### src/rtl/fwd_ctrl.sv
// Forwarding and load-use hazard control for a 5-stage pipeline.
// Shadows EX/MEM/WB register-write info and decodes the EX operand mux selects.
module fwd_ctrl (
    input  logic       clk,
    input  logic       rst_n,
    input  logic       id_valid,
    input  logic [4:0] id_rn,
    input  logic [4:0] id_rm,
    input  logic [4:0] id_rd,
    input  logic       id_regwrite,
    input  logic       id_memread,
    input  logic       flush,
    input  logic       stall_ext,
    output logic [1:0] fwd_a,
    output logic [1:0] fwd_b,
    output logic       stall_lu,
    output logic       ex_valid
);

    localparam logic [4:0] XZR = 5'd31;

    localparam logic [1:0] SEL_RF   = 2'b00;
    localparam logic [1:0] SEL_MEM  = 2'b01;
    localparam logic [1:0] SEL_WB   = 2'b10;
    localparam logic [1:0] SEL_ZERO = 2'b11;

    logic       r_ex_valid;
    logic [4:0] r_ex_rn;
    logic [4:0] r_ex_rm;
    logic [4:0] r_ex_rd;
    logic       r_ex_regwrite;
    logic       r_ex_memread;

    logic       r_mem_valid;
    logic [4:0] r_mem_rd;
    logic       r_mem_regwrite;

    logic       r_wb_valid;
    logic [4:0] r_wb_rd;
    logic       r_wb_regwrite;

    logic       w_stall_lu;
    logic       w_bubble;

    // XZR wins over any hazard; the younger MEM result wins over WB.
    function automatic logic [1:0] fwd_sel(
        input logic       ex_vld,
        input logic [4:0] src,
        input logic       mem_vld,
        input logic       mem_rw,
        input logic [4:0] mem_rd,
        input logic       wb_vld,
        input logic       wb_rw,
        input logic [4:0] wb_rd
    );
        logic [1:0] sel;
        sel = SEL_RF;
        if (!ex_vld)
            sel = SEL_RF;
        else if (src == XZR)
            sel = SEL_ZERO;
        else if (mem_vld && mem_rw && (mem_rd != XZR) && (mem_rd == src))
            sel = SEL_MEM;
        else if (wb_vld && wb_rw && (wb_rd != XZR) && (wb_rd == src))
            sel = SEL_WB;
        return sel;
    endfunction

    assign w_stall_lu = r_ex_valid && r_ex_memread && r_ex_regwrite && (r_ex_rd != XZR) &&
                        id_valid && ((id_rn == r_ex_rd) || (id_rm == r_ex_rd));
    assign w_bubble   = flush || w_stall_lu;

    assign stall_lu = w_stall_lu;
    assign ex_valid = r_ex_valid;

    assign fwd_a = fwd_sel(r_ex_valid, r_ex_rn, r_mem_valid, r_mem_regwrite, r_mem_rd,
                           r_wb_valid, r_wb_regwrite, r_wb_rd);
    assign fwd_b = fwd_sel(r_ex_valid, r_ex_rm, r_mem_valid, r_mem_regwrite, r_mem_rd,
                           r_wb_valid, r_wb_regwrite, r_wb_rd);

    always_ff @(posedge clk or negedge rst_n) begin
        if (!rst_n) begin
            r_ex_valid     <= 1'b0;
            r_ex_rn        <= 5'd0;
            r_ex_rm        <= 5'd0;
            r_ex_rd        <= 5'd0;
            r_ex_regwrite  <= 1'b0;
            r_ex_memread   <= 1'b0;
            r_mem_valid    <= 1'b0;
            r_mem_rd       <= 5'd0;
            r_mem_regwrite <= 1'b0;
            r_wb_valid     <= 1'b0;
            r_wb_rd        <= 5'd0;
            r_wb_regwrite  <= 1'b0;
        end else if (!stall_ext) begin
            r_mem_valid    <= r_ex_valid;
            r_mem_rd       <= r_ex_rd;
            r_mem_regwrite <= r_ex_regwrite;
            r_wb_valid     <= r_mem_valid;
            r_wb_rd        <= r_mem_rd;
            r_wb_regwrite  <= r_mem_regwrite;
            // A bubble keeps the stale EX indices; they are masked by valid=0.
            if (w_bubble) begin
                r_ex_valid    <= 1'b0;
                r_ex_regwrite <= 1'b0;
                r_ex_memread  <= 1'b0;
            end else begin
                r_ex_valid    <= id_valid;
                r_ex_rn       <= id_rn;
                r_ex_rm       <= id_rm;
                r_ex_rd       <= id_rd;
                r_ex_regwrite <= id_regwrite;
                r_ex_memread  <= id_memread;
            end
        end
    end

endmodule

### config.mk
export PLATFORM = ihp-sg13g2
export DESIGN_NAME = fwd_ctrl
export DESIGN_NICKNAME = d
export VERILOG_FILES = /design/src/rtl/fwd_ctrl.sv
export SDC_FILE = /design/constraint.sdc
export NUM_CORES = 1
export LEC_CHECK = 0
export BUFFER_PORTS_ARGS = -buffer_cell sg13g2_buf_2
export CAP_MARGIN = 20
export CORE_MARGIN = 20
export CORE_UTILIZATION = 45
export DETAILED_ROUTE_END_ITERATION = 6
export PLACE_DENSITY = 0.67
export SYNTH_ARGS = -nofsm -noshare
export SYNTH_HDL_FRONTEND = slang
export SYNTH_SLANG_ARGS = --single-unit
### constraint.sdc
create_clock -name clk -period 1.5 [get_ports clk]
set_input_delay 0.15 -clock clk [delete_from_list [all_inputs] [get_ports clk]]
set_output_delay 0.15 -clock clk [all_outputs]
set_load 0.02 [all_outputs]
# Yosys cells after proc, flatten, opt, wreduce, memory -nomap -nowiden
# Index checks and enable logic that the tools add are counted.
[op_classes]
n_eq_ne = 11
mux = 11
n_bitwise = 2
reduce_logical = 16
[ops]
columns = ["operator", "n"]
rows = [
  ["5-bit == test", 6],
  ["2-bit two-way mux", 8],
  ["5-bit != test, second input constant", 3],
  ["1-bit logical AND", 13],
  ["5-bit == test, second input constant", 2],
  ["1-bit two-way mux", 3],
  ["1-bit logical OR", 2],
  ["1-bit inverter", 2],
  ["2-bit AND reduction", 1],
]
[totals]
reg_bits = 32
in_bits = 22
out_inout_bits = 6
wordCells = 52

# Logic depth before layout (Yosys ltp)
# Gate-level depths: netlist of run 1.
[logic_depth]
ltp_word = 8
mapped_depth = 7
ltp_nobuf = 5

# Worst setup path before layout of run 1
# Ideal clock, no wire load.
[synth_path]
kind = "register to register"
startpoint = "register r_ex_rd[0]"
endpoint = "register r_ex_rd[4]"
setup_time_ns = 0.122
arrival_ns = 0.973
required_ns = 1.378
path_slack_ns = 0.405
path_stages_with_launch = 8
n_path_buf = 2
period_less_slack_ns = 1.095
path_cell_list = "dfrbpq_1 xor2_1 nor3_2 a22oi_1 o21ai_1 buf_8 buf_16 mux2_1"
[synth_between]
elab_chain_cells = 7
word_cells_on_any_way = 10
cone_classes = "3 x eq/ne; 1 x bitwise; 6 x reduce/logical"
[synth_rtl]
columns = ["item", "line", "source"]
rows = [
  ["from (decl)", "30", "logic [4:0] r_ex_rd;"],
  ["from (signal assigned)", "111", "r_ex_rd <= id_rd;"],
  ["5-bit != test", "69", "assign w_stall_lu = r_ex_valid && r_ex_memread && r_ex_regwrite && (r_ex_rd != XZR) &&"],
  ["1-bit logical AND (2 in a row)", "69", ""],
  ["1-bit logical AND (*)", "70", "id_valid && ((id_rn == r_ex_rd) || (id_rm == r_ex_rd));"],
  ["1-bit logical OR (*)", "71", "assign w_bubble = flush || w_stall_lu;"],
  ["1-bit inverter (no line) (*)", "-", ""],
  ["2-bit AND reduction (no line) (*)", "-", ""],
]
# Mark *: on every way between the ends. The rest lies on a longest branch, timed or not.
# A chain may end at the register's enable or synchronous reset.

# Final worst setup path of run 1
[layout_path]
startpoint = "register r_mem_rd[4]"
endpoint = "output port fwd_a[1]"
[layout_between]
elab_chain_cells = 6
word_cells_on_any_way = 7
cone_classes = "2 x eq/ne; 3 x mux; 2 x reduce/logical"
[layout_rtl]
columns = ["item", "line", "source"]
rows = [
  ["from (decl)", "35", "logic [4:0] r_mem_rd;"],
  ["from (signal assigned)", "97", "r_mem_rd <= r_ex_rd;"],
  ["5-bit != test", "62", "else if (mem_vld && mem_rw && (mem_rd != XZR) && (mem_rd == src))"],
  ["1-bit logical AND", "62", ""],
  ["1-bit logical AND (*)", "62", ""],
  ["2-bit two-way mux (*)", "62", ""],
  ["2-bit two-way mux (*)", "60", "else if (src == XZR)"],
  ["2-bit two-way mux (*)", "58", "if (!ex_vld)"],
  ["to (decl)", "14", "output logic [1:0] fwd_a,"],
]
# Marks and branches as above.

==> results.json, run 1 <==
{
  "grt_pass1_wl_mm": 8.402,
  "rows": 21,
  "die_x_microns": 122.3,
  "grt_max_degree": 9,
  "synth.avg_cell_area_sq_um": 21.93,
  "clk_pin_slew_ps": 40,
  "port_buffers": 27,
  "pin_count": 28,
  "clock_path_buffers": 2,
  "yosys_warnings": 1,
  "grt_use_total": 0.05421,
  "worst_pin_slew_ps": 233.7,
  "p_seq_frac": 0.671,
  "max_freq_ghz": 0.7703,
  "layout-drive-gt1-share": 0.2652,
  "vias_per_cell": 6.414,
  "final_common_cell": "dfrbpq_1",
  "setup_viol": 0,
  "nWellTaps": 0,
  "r2r_cells": 6,
  "end_kind": "output port",
  "antenna_found_initial": 0,
  "route.detailed.drc": 0,
  "post_cts_resize_count": 0,
  "die_area_sq_mm": 0.01496,
  "grt_pass1_vias": 1276,
  "peakVddDrop_mv": 2.618,
  "drv_fanout": 0,
  "synthCells": 139,
  "drt-pass1-iter-count": 4,
  "critPathArrivalTime_ps": 1150,
  "powerDensity_mw_per_mm2": 623.8,
  "status": "complete, no violations",
  "routed_wl_mm": 5.218,
  "cts_buffers": 9,
  "rsz0062_at_grt": "false",
  "p_int_mw": 1.715,
  "crit_fanout": 5,
  "vias": 1161,
  "area_growth_pct": 11.96,
  "synthesis.nets": 161,
  "cp-start-kind": "flip-flop",
  "hold_class": "primary input to flip-flop",
  "pwr-share-clk": 0.194,
  "place_congestion": 0.5067,
  "hold_path_depth": 3,
  "ys_ff_latch": 32,
  "worstPathRequired_ps": 1350,
  "power_switching_mw": 0.4142,
  "syn-cell-area_sq_mm": 0.003048,
  "period_minus_slack_ps": 1298,
  "yosysSeqAreaShare": 0.5143,
  "synth_cell_types": 21,
  "drv_slew": 0,
  "relSlewSlack": 0.9068,
  "power.total_mw": 2.129,
  "dp_hpwl_mm": 4.143,
  "layout_common_cells": "dfrbpq_1 (32), buf_2 (27), mux2_1 (19)",
  "initial_core_util": 0.4678,
  "cts_sinks": 32,
  "nNetsFinal": 205,
  "h-tree-depth": 3,
  "drtIter0Drc": 38,
  "antenna_cells": 0,
  "comb_power_share": 0.135,
  "ant_nets": 0,
  "overflow": 0,
  "cts_root_buf": "buf_4",
  "setup_tns_ps": 0,
  "fp.coreArea_sq_mm": 0.006516,
  "p_leak_nw": 214.1,
  "cts_tree": "done",
  "postCtsSetupBuffers": 0,
  "clk_latency_ps": 230,
  "drv_cap": 0,
  "post-route-period-util": 0.8654,
  "ctsHoldBuffers": 0,
  "routedWlPerCell_microns": 28.83,
  "path_class": "flip-flop to output port",
  "fin_skew_ps": 4.920,
  "sw_frac_of_total": 0.1946,
  "die_h_microns": 122.3,
  "final-hold-violation-count": 0
}
per-stage QoR:
stage	instance area (sq um)	instances	hold slack, ps	setup slack [ps]	util
final	3413	181	105.4	201.8	0.5238
after global routing	3413	181	94.55	86.09	0.5238
after CTS	3413	181	103.0	187.9	0.5238
after detailed placement	3282	172	287.2	223.8	0.5038
after global placement	3282	172	275.0	241.2	0.5038
after floorplan	3048	139	247.0	404.9	-
registers in the layout, summed over array words and instances (netlist names):
signal	flops
r_ex_regwrite	1
ex_valid	1
r_mem_rd	5
r_ex_memread	1
r_mem_valid	1
r_wb_regwrite	1
r_mem_regwrite	1
r_wb_rd	5
r_ex_rm	5
r_wb_valid	1
r_ex_rd	5
r_ex_rn	5
final cells by class:
cell class / instances / area, sq um
repair buffers: 37 / 317.5
clock buffers: 9 / 130.6
inverters: 4 / 21.77
fillers: 359 / 3103
flip-flops and latches: 32 / 1568
multi-input cells: 99 / 1375
power groups by stage:
stage / Clock (mW) / Sequential (mW) / Combinational, mW
after floorplan: 0 / 1.40 / 0.233
final: 0.413 / 1.43 / 0.288
after detailed placement: 0 / 1.44 / 0.287
after global placement: 0 / 1.44 / 0.276
after global routing: 0.459 / 1.45 / 0.317
after CTS: 0.423 / 1.43 / 0.288
Yosys cell counts, drive strengths merged:
library cell / instances / share of area
nand4: 7 / 0.025
and4: 5 / 0.024
nor3: 4 / 0.017
xnor2: 14 / 0.067
buf: 4 / 0.027
and2: 2 / 0.0060
inv: 4 / 0.0071
a22oi: 1 / 0.0036
dfrbpq: 32 / 0.51
nor2: 4 / 0.0095
a21oi: 6 / 0.018
a21o: 1 / 0.0042
xor2: 16 / 0.076
o21ai: 5 / 0.015
nand2: 6 / 0.014
mux2: 28 / 0.17
logic make-up after synthesis:
logic type,count (synthesis),synth area share
DFF,32,0.5143
xor gates and xnor gates,30,0.1429
muxes,28,0.1720
and+or+nand+nor,28,0.09583
AOI/OAI and AO/OA,13,0.04046
buffers and inverters,8,0.03452
worst max-delay path: stages (launching register included):
cell      delay (ps)
dfrbpq_1         250
and4_1           190
a21oi_1           90
nand4_1           80
nand4_1          110
a21oi_1          100
buf_2            110
routing by layer:
metal	wire (microns)	up-vias	track usage
Metal5	0	-	0
Metal4	15	0	0
Metal2	2759	556	0.1363
Metal1	-	601	-
Metal3	2443	4	0.08639
path summary, 6_finish.rpt:
check | start | to | slack [ps]
min | id_memread | r_ex_memread | 110
max | r_mem_rd[4] | fwd_a[1] | 200
min reg2reg | r_ex_memread | r_ex_memread | 290
max in group asynchronous | rst_n | r_ex_rn[1] | 900
min in group asynchronous | rst_n | r_ex_rm[4] | 170
max reg2reg | r_ex_rd[1] | r_ex_rm[1] | 210
Note: power is estimated with default switching activity, not from simulation.
==> run 2: changes to the inputs <==
Settings changed: CORE_ASPECT_RATIO from default to 0.9.
==> run 2 against run 1 <==
Worst setup slack worse by 67 ps. Largest cell class unchanged. Flip-flop and latch count stayed put. Sequential share of layout area hardly changed. Clock skew is 0.86 ps higher. Non-clock buffer count stayed put. Largest power group unchanged.
==> results.json, run 2 (synthesis results as in run 1) <==
{
  "final-hold-violation-count": 0,
  "wl_metal3_mm": 2.257,
  "vias": 1110,
  "dp_cells": 172,
  "layout_common_cells": "dfrbpq_1 (32), buf_2 (29), mux2_1 (19)",
  "vias_per_cell": 6.133,
  "grt_max_degree": 9,
  "path_buf_inv": 2,
  "reg2reg_from": "r_ex_rd[1]",
  "peakVddDrop_mv": 4.040,
  "p_leak_nw": 194.1,
  "cpLargestDelayFamily": "compound AO/OA/AOI/OAI gates",
  "die_h_microns": 118.1,
  "rsz0062_at_grt": "false",
  "r2r_cells": 7,
  "status": "complete, no violations",
  "drv_fanout": 0,
  "routed_wl_mm": 5.205,
  "wl_metal2_mm": 2.939,
  "nNetsFinal": 205,
  "path_class": "flip-flop to flip-flop",
  "port_buffers": 27,
  "area_growth_pct": 12.08,
  "min_to": "ex_valid",
  "worstPathRequired_ps": 1610,
  "clock_path_buffers": 2,
  "r2r_slack_ps": 130,
  "h-tree-depth": 3,
  "max_freq_ghz": 0.7324,
  "cts_sinks": 32,
  "crit_fanout": 8,
  "end_kind": "flip-flop",
  "cts_tree": "done",
  "cts_buffers": 9,
  "clk_pin_slew_ps": 40,
  "drtIter0Drc": 49,
  "ctsHoldBuffers": 0,
  "powerDensity_mw_per_mm2": 624.5,
  "worst_path_most_repeated_cell": "o21ai_1",
  "drt-pass1-iter-count": 4,
  "min-delay-start": "id_valid",
  "ant_nets": 0,
  "initial_core_util": 0.4912,
  "final_common_cell": "dfrbpq_1",
  "routedWlPerCell_microns": 28.76,
  "hold_class": "primary input to flip-flop",
  "hold_path_depth": 3,
  "drv_cap": 0,
  "antenna_found_initial": 0,
  "metal4_length_microns": 8,
  "slowest_delay_ps": 260,
  "rows": 19,
  "setup_viol": 0,
  "die_area_sq_mm": 0.01497,
  "place_congestion": 0.5143,
  "cp_cell_sequence": "xor2_1 > nor3_2 > a22oi_1 > o21ai_1 > buf_2 > buf_1 > o21ai_1",
  "layout-drive-gt1-share": 0.2762,
  "timing.rr.end": "r_ex_memread",
  "fp.coreArea_sq_mm": 0.006205,
  "relSlewSlack": 0.9078,
  "cts_root_buf": "buf_4",
  "post_cts_resize_count": 0,
  "period_minus_slack_ps": 1365,
  "setup_tns_ps": 0,
  "clk_latency_ps": 220,
  "postCtsSetupBuffers": 0,
  "critPathArrivalTime_ps": 1470,
  "critical_path.slowest_cell": "dfrbpq_1",
  "overflow": 0,
  "nWellTaps": 0,
  "dp_hpwl_mm": 4.149,
  "die_x_microns": 126.8,
  "grt_use_total": 0.05269,
  "route.detailed.drc": 0,
  "antenna_cells": 0,
  "fin_skew_ps": 5.777,
  "cp-start-kind": "flip-flop",
  "grt_pass1_wl_mm": 8.402,
  "grt_pass1_vias": 1233,
  "pin_count": 28,
  "worst_pin_slew_ps": 231.3,
  "layout.cells.non_filler": 181,
  "cp-startpoint": "r_ex_rd[1]",
  "drv_slew": 0,
  "post-route-period-util": 0.9103
}
## run 2: changes by cell type in the layout (fill, tap and decap cells not counted)
cell / delta
buf_2: +2
buf_1: -2
## run 2: final cells by class
cell class / count / area [sq um]
flip-flops and latches: 32 / 1568
repair buffers: 37 / 321.1
inverters: 4 / 21.77
clock buffers: 9 / 130.6
multi-input cells: 99 / 1375
fillers: 331 / 2789
## run 2: per-layer routing
| layer | part of all wire | GRT usage |
|---|---|---|
| Metal3 | 0.43 | 0.08273 |
| Metal2 | 0.56 | 0.1341 |
| Metal4 | 0.0015 | 0 |
| Metal5 | 0 | 0 |
## run 2: worst max path at each step
stage                     to  slack [ps]  cells past startpoint
2_1_floorplan     r_ex_rd[4]         400                      7
3_3_place_gp   r_ex_regwrite         210                      7
3_5_place_dp    r_ex_memread         160                      7
4_1_cts             fwd_a[1]         130                      6
5_1_grt         r_ex_memread          40                      7
6_report        r_ex_memread         130                      7
## run 2: report_power, final
group	internal, mW	switching (mW)	total, mW
combinational	0.187	0.103	0.290
clock	0.219	0.194	0.413
sequential	1.31	0.121	1.43
total	1.72	0.418	2.13
## run 2: worst reg2reg max path: stages, from the launching register on
cell,delay [ps]
dfrbpq_1,260
xor2_1,130
nor3_2,110
a22oi_1,100
o21ai_1,230
buf_2,210
buf_1,130
o21ai_1,70
## run 2: per-stage QoR
step,setup WS (ps),hold WS [ps],power (mW),cell area (sq um),utilization
2_1_floorplan,404.9,247.0,1.633,3048,-
3_3_place_gp,205.4,276.8,1.718,3286,0.5295
3_5_place_dp,158.1,294.6,1.733,3286,0.5295
4_1_cts,134.2,101.9,2.141,3417,0.5506
5_1_grt,39.64,102.3,2.221,3417,0.5506
6_report,134.6,105.1,2.134,3417,0.5506
==> run 3: changes to the inputs <==
--- a/config.mk
+++ b/config.mk
@@ -7,3 +7,3 @@
 export LEC_CHECK = 0
-export BUFFER_PORTS_ARGS = -buffer_cell sg13g2_buf_2
+export BUFFER_PORTS_ARGS = -buffer_cell sg13g2_buf_4
 export CAP_MARGIN = 20
==> constraint.sdc (replaced) <==
create_clock -name clk -period 1.5 [get_ports clk]
set_input_delay 0.3 -clock clk [delete_from_list [all_inputs] [get_ports clk]]
set_output_delay 0.3 -clock clk [all_outputs]
set_load 0.02 [all_outputs]
==> run 3 against run 2 <==
Design area grew 7.4%. Worst hold slack gained 150 ps. Via count grew 7.0%. Worst setup slack lost 85 ps. Utilization grew 4.1 points. Critical path depth is the same. Sequential power is essentially flat. Clock power is essentially flat. First-iteration DRC count grew 14%.
==> results.json, run 3 (synthesis results as in run 1) <==
{
  "critPathArrivalTime_ps": 1150,
  "setup_viol": 0,
  "clk_pin_slew_ps": 40,
  "cts_tree": "done",
  "cts_buffers": 9,
  "grtUsagemetal4": 0.0009419,
  "worst_pin_slew_ps": 228.8,
  "post-route-period-util": 0.9671,
  "die_x_microns": 126.8,
  "die_area_sq_mm": 0.01497,
  "drv_cap": 0,
  "final-hold-violation-count": 0,
  "worstPathRequired_ps": 1200,
  "fin_util": 0.5912,
  "fin_ws_ps": 49.41,
  "power.total_mw": 2.189,
  "grt_max_degree": 9,
  "peakVddDrop_mv": 3.893,
  "nWellTaps": 0,
  "antenna_cells": 0,
  "area_growth_pct": 20.36,
  "end_kind": "output port",
  "critical_path.slowest_cell": "dfrbpq_2",
  "final_common_cell": "buf_4",
  "fin_hold_ws_ps": 251.5,
  "path_class": "flip-flop to output port",
  "hold_class": "primary input to flip-flop",
  "nNetsFinal": 214,
  "pre_cts_slack_ps": 142.3,
  "status": "complete, no violations",
  "slowest_delay_ps": 200,
  "clock_path_buffers": 2,
  "use_metal3": 0.08947,
  "initial_core_util": 0.4912,
  "ctsHoldBuffers": 0,
  "fin_skew_ps": 3.125,
  "drtIter0Drc": 56,
  "pin_count": 28,
  "antenna_found_initial": 0,
  "grt_use_metal2": 0.1287,
  "worst_path_most_repeated_cell": "nand4_1",
  "h-tree-depth": 3,
  "place_congestion": 0.5104,
  "max_freq_ghz": 0.6894,
  "layout_common_cells": "buf_4 (37), dfrbpq_1 (23), mux2_1 (19)",
  "cp_cell_sequence": "and4_1 > a21oi_2 > buf_1 > nand4_1 > nand4_1 > a21oi_1 > buf_4",
  "cts_root_buf": "buf_4",
  "route.detailed.drc": 0,
  "routedWlPerCell_microns": 28.97,
  "drv_slew": 0,
  "port_buffers": 27,
  "drv_fanout": 0,
  "dp_hpwl_mm": 4.139,
  "overflow": 0,
  "path_buf_inv": 2,
  "p_leak_nw": 184.3,
  "routed_wl_mm": 5.505,
  "vias_per_cell": 6.253,
  "grt_pass1_wl_mm": 8.467,
  "drt-pass1-iter-count": 4,
  "ant_nets": 0,
  "grt_pass1_vias": 1245,
  "fp.coreArea_sq_mm": 0.006205,
  "cp-start-kind": "flip-flop",
  "cpLargestDelayFamily": "simple AND/OR/NAND/NOR gates",
  "rows": 19,
  "clk_latency_ps": 220,
  "die_h_microns": 118.1,
  "crit_fanout": 4,
  "cts_sinks": 32,
  "relSlewSlack": 0.9088,
  "grt_busiest_layer": "Metal2",
  "vias": 1188,
  "layout-drive-gt1-share": 0.3263,
  "period_minus_slack_ps": 1451,
  "grt_use_total": 0.05364,
  "r2r_slack_ps": 210,
  "powerDensity_mw_per_mm2": 596.6
}
-- run 3: changes by cell type in the layout (fill, tap and decap cells not counted), sizes merged --
cell	before	now
buf	46	55
-- run 3: per-layer routing --
layer / part of all wire / wire length [microns] / vias up
Metal1: - / - / 623
Metal2: 0.53 / 2933 / 551
Metal3: 0.45 / 2501 / 14
Metal4: 0.013 / 70 / 0
Metal5: 0 / 0 / -
-- run 3: path summary, 6_finish.rpt --
kind / startpoint / to / cells after the start
setup / recovery: r_mem_rd[0] / fwd_b[1] / 7
hold / removal: id_memread / r_ex_memread / 3
setup reg to reg: r_ex_rd[0] / r_ex_regwrite / 7
hold reg to reg: r_ex_memread / r_ex_memread / 2
max in group asynchronous: rst_n / r_wb_rd[2] / 2
min in group asynchronous: rst_n / r_ex_rd[1] / 1
-- run 3: report_power, final --
| part | internal [mW] | switching, mW | total (mW) |
|---|---|---|---|
| Combinational | 0.217 | 0.125 | 0.342 |
| Clock | 0.219 | 0.194 | 0.413 |
| Sequential | 1.32 | 0.113 | 1.43 |
-- run 3: worst reg2reg max path, stage delays in order (launching register included) --
cell	delay (ps)
dfrbpq_1	270
xor2_1	120
nor3_2	110
a22oi_1	100
o21ai_1	140
buf_1	220
buf_1	150
o21ai_1	60
-- run 3: area by class of cell --
| cell class | count | area [sq um] |
|---|---|---|
| fill | 316 | 2537 |
| multi-input combinational | 99 | 1393 |
| timing repair buffer | 46 | 538.9 |
| sequential | 32 | 1584 |
| inverter | 4 | 21.77 |
| clock buffer | 9 | 130.6 |
-- run 3: repair_timing --
action                     4_1_cts  5_1_grt
pin swaps                        0        6
resized for setup                2       10
setup endpoints to repair        1        4
setup buffers                    0        9
-- run 3: per-stage QoR --
stage / setup TNS (ps) / cells / instance area, sq um
2_1_floorplan: 0 / 139 / 3048
3_3_place_gp: 0 / 172 / 3431
3_5_place_dp: 0 / 172 / 3431
4_1_cts: 0 / 181 / 3565
5_1_grt: -31.29 / 190 / 3669
6_report: 0 / 190 / 3669
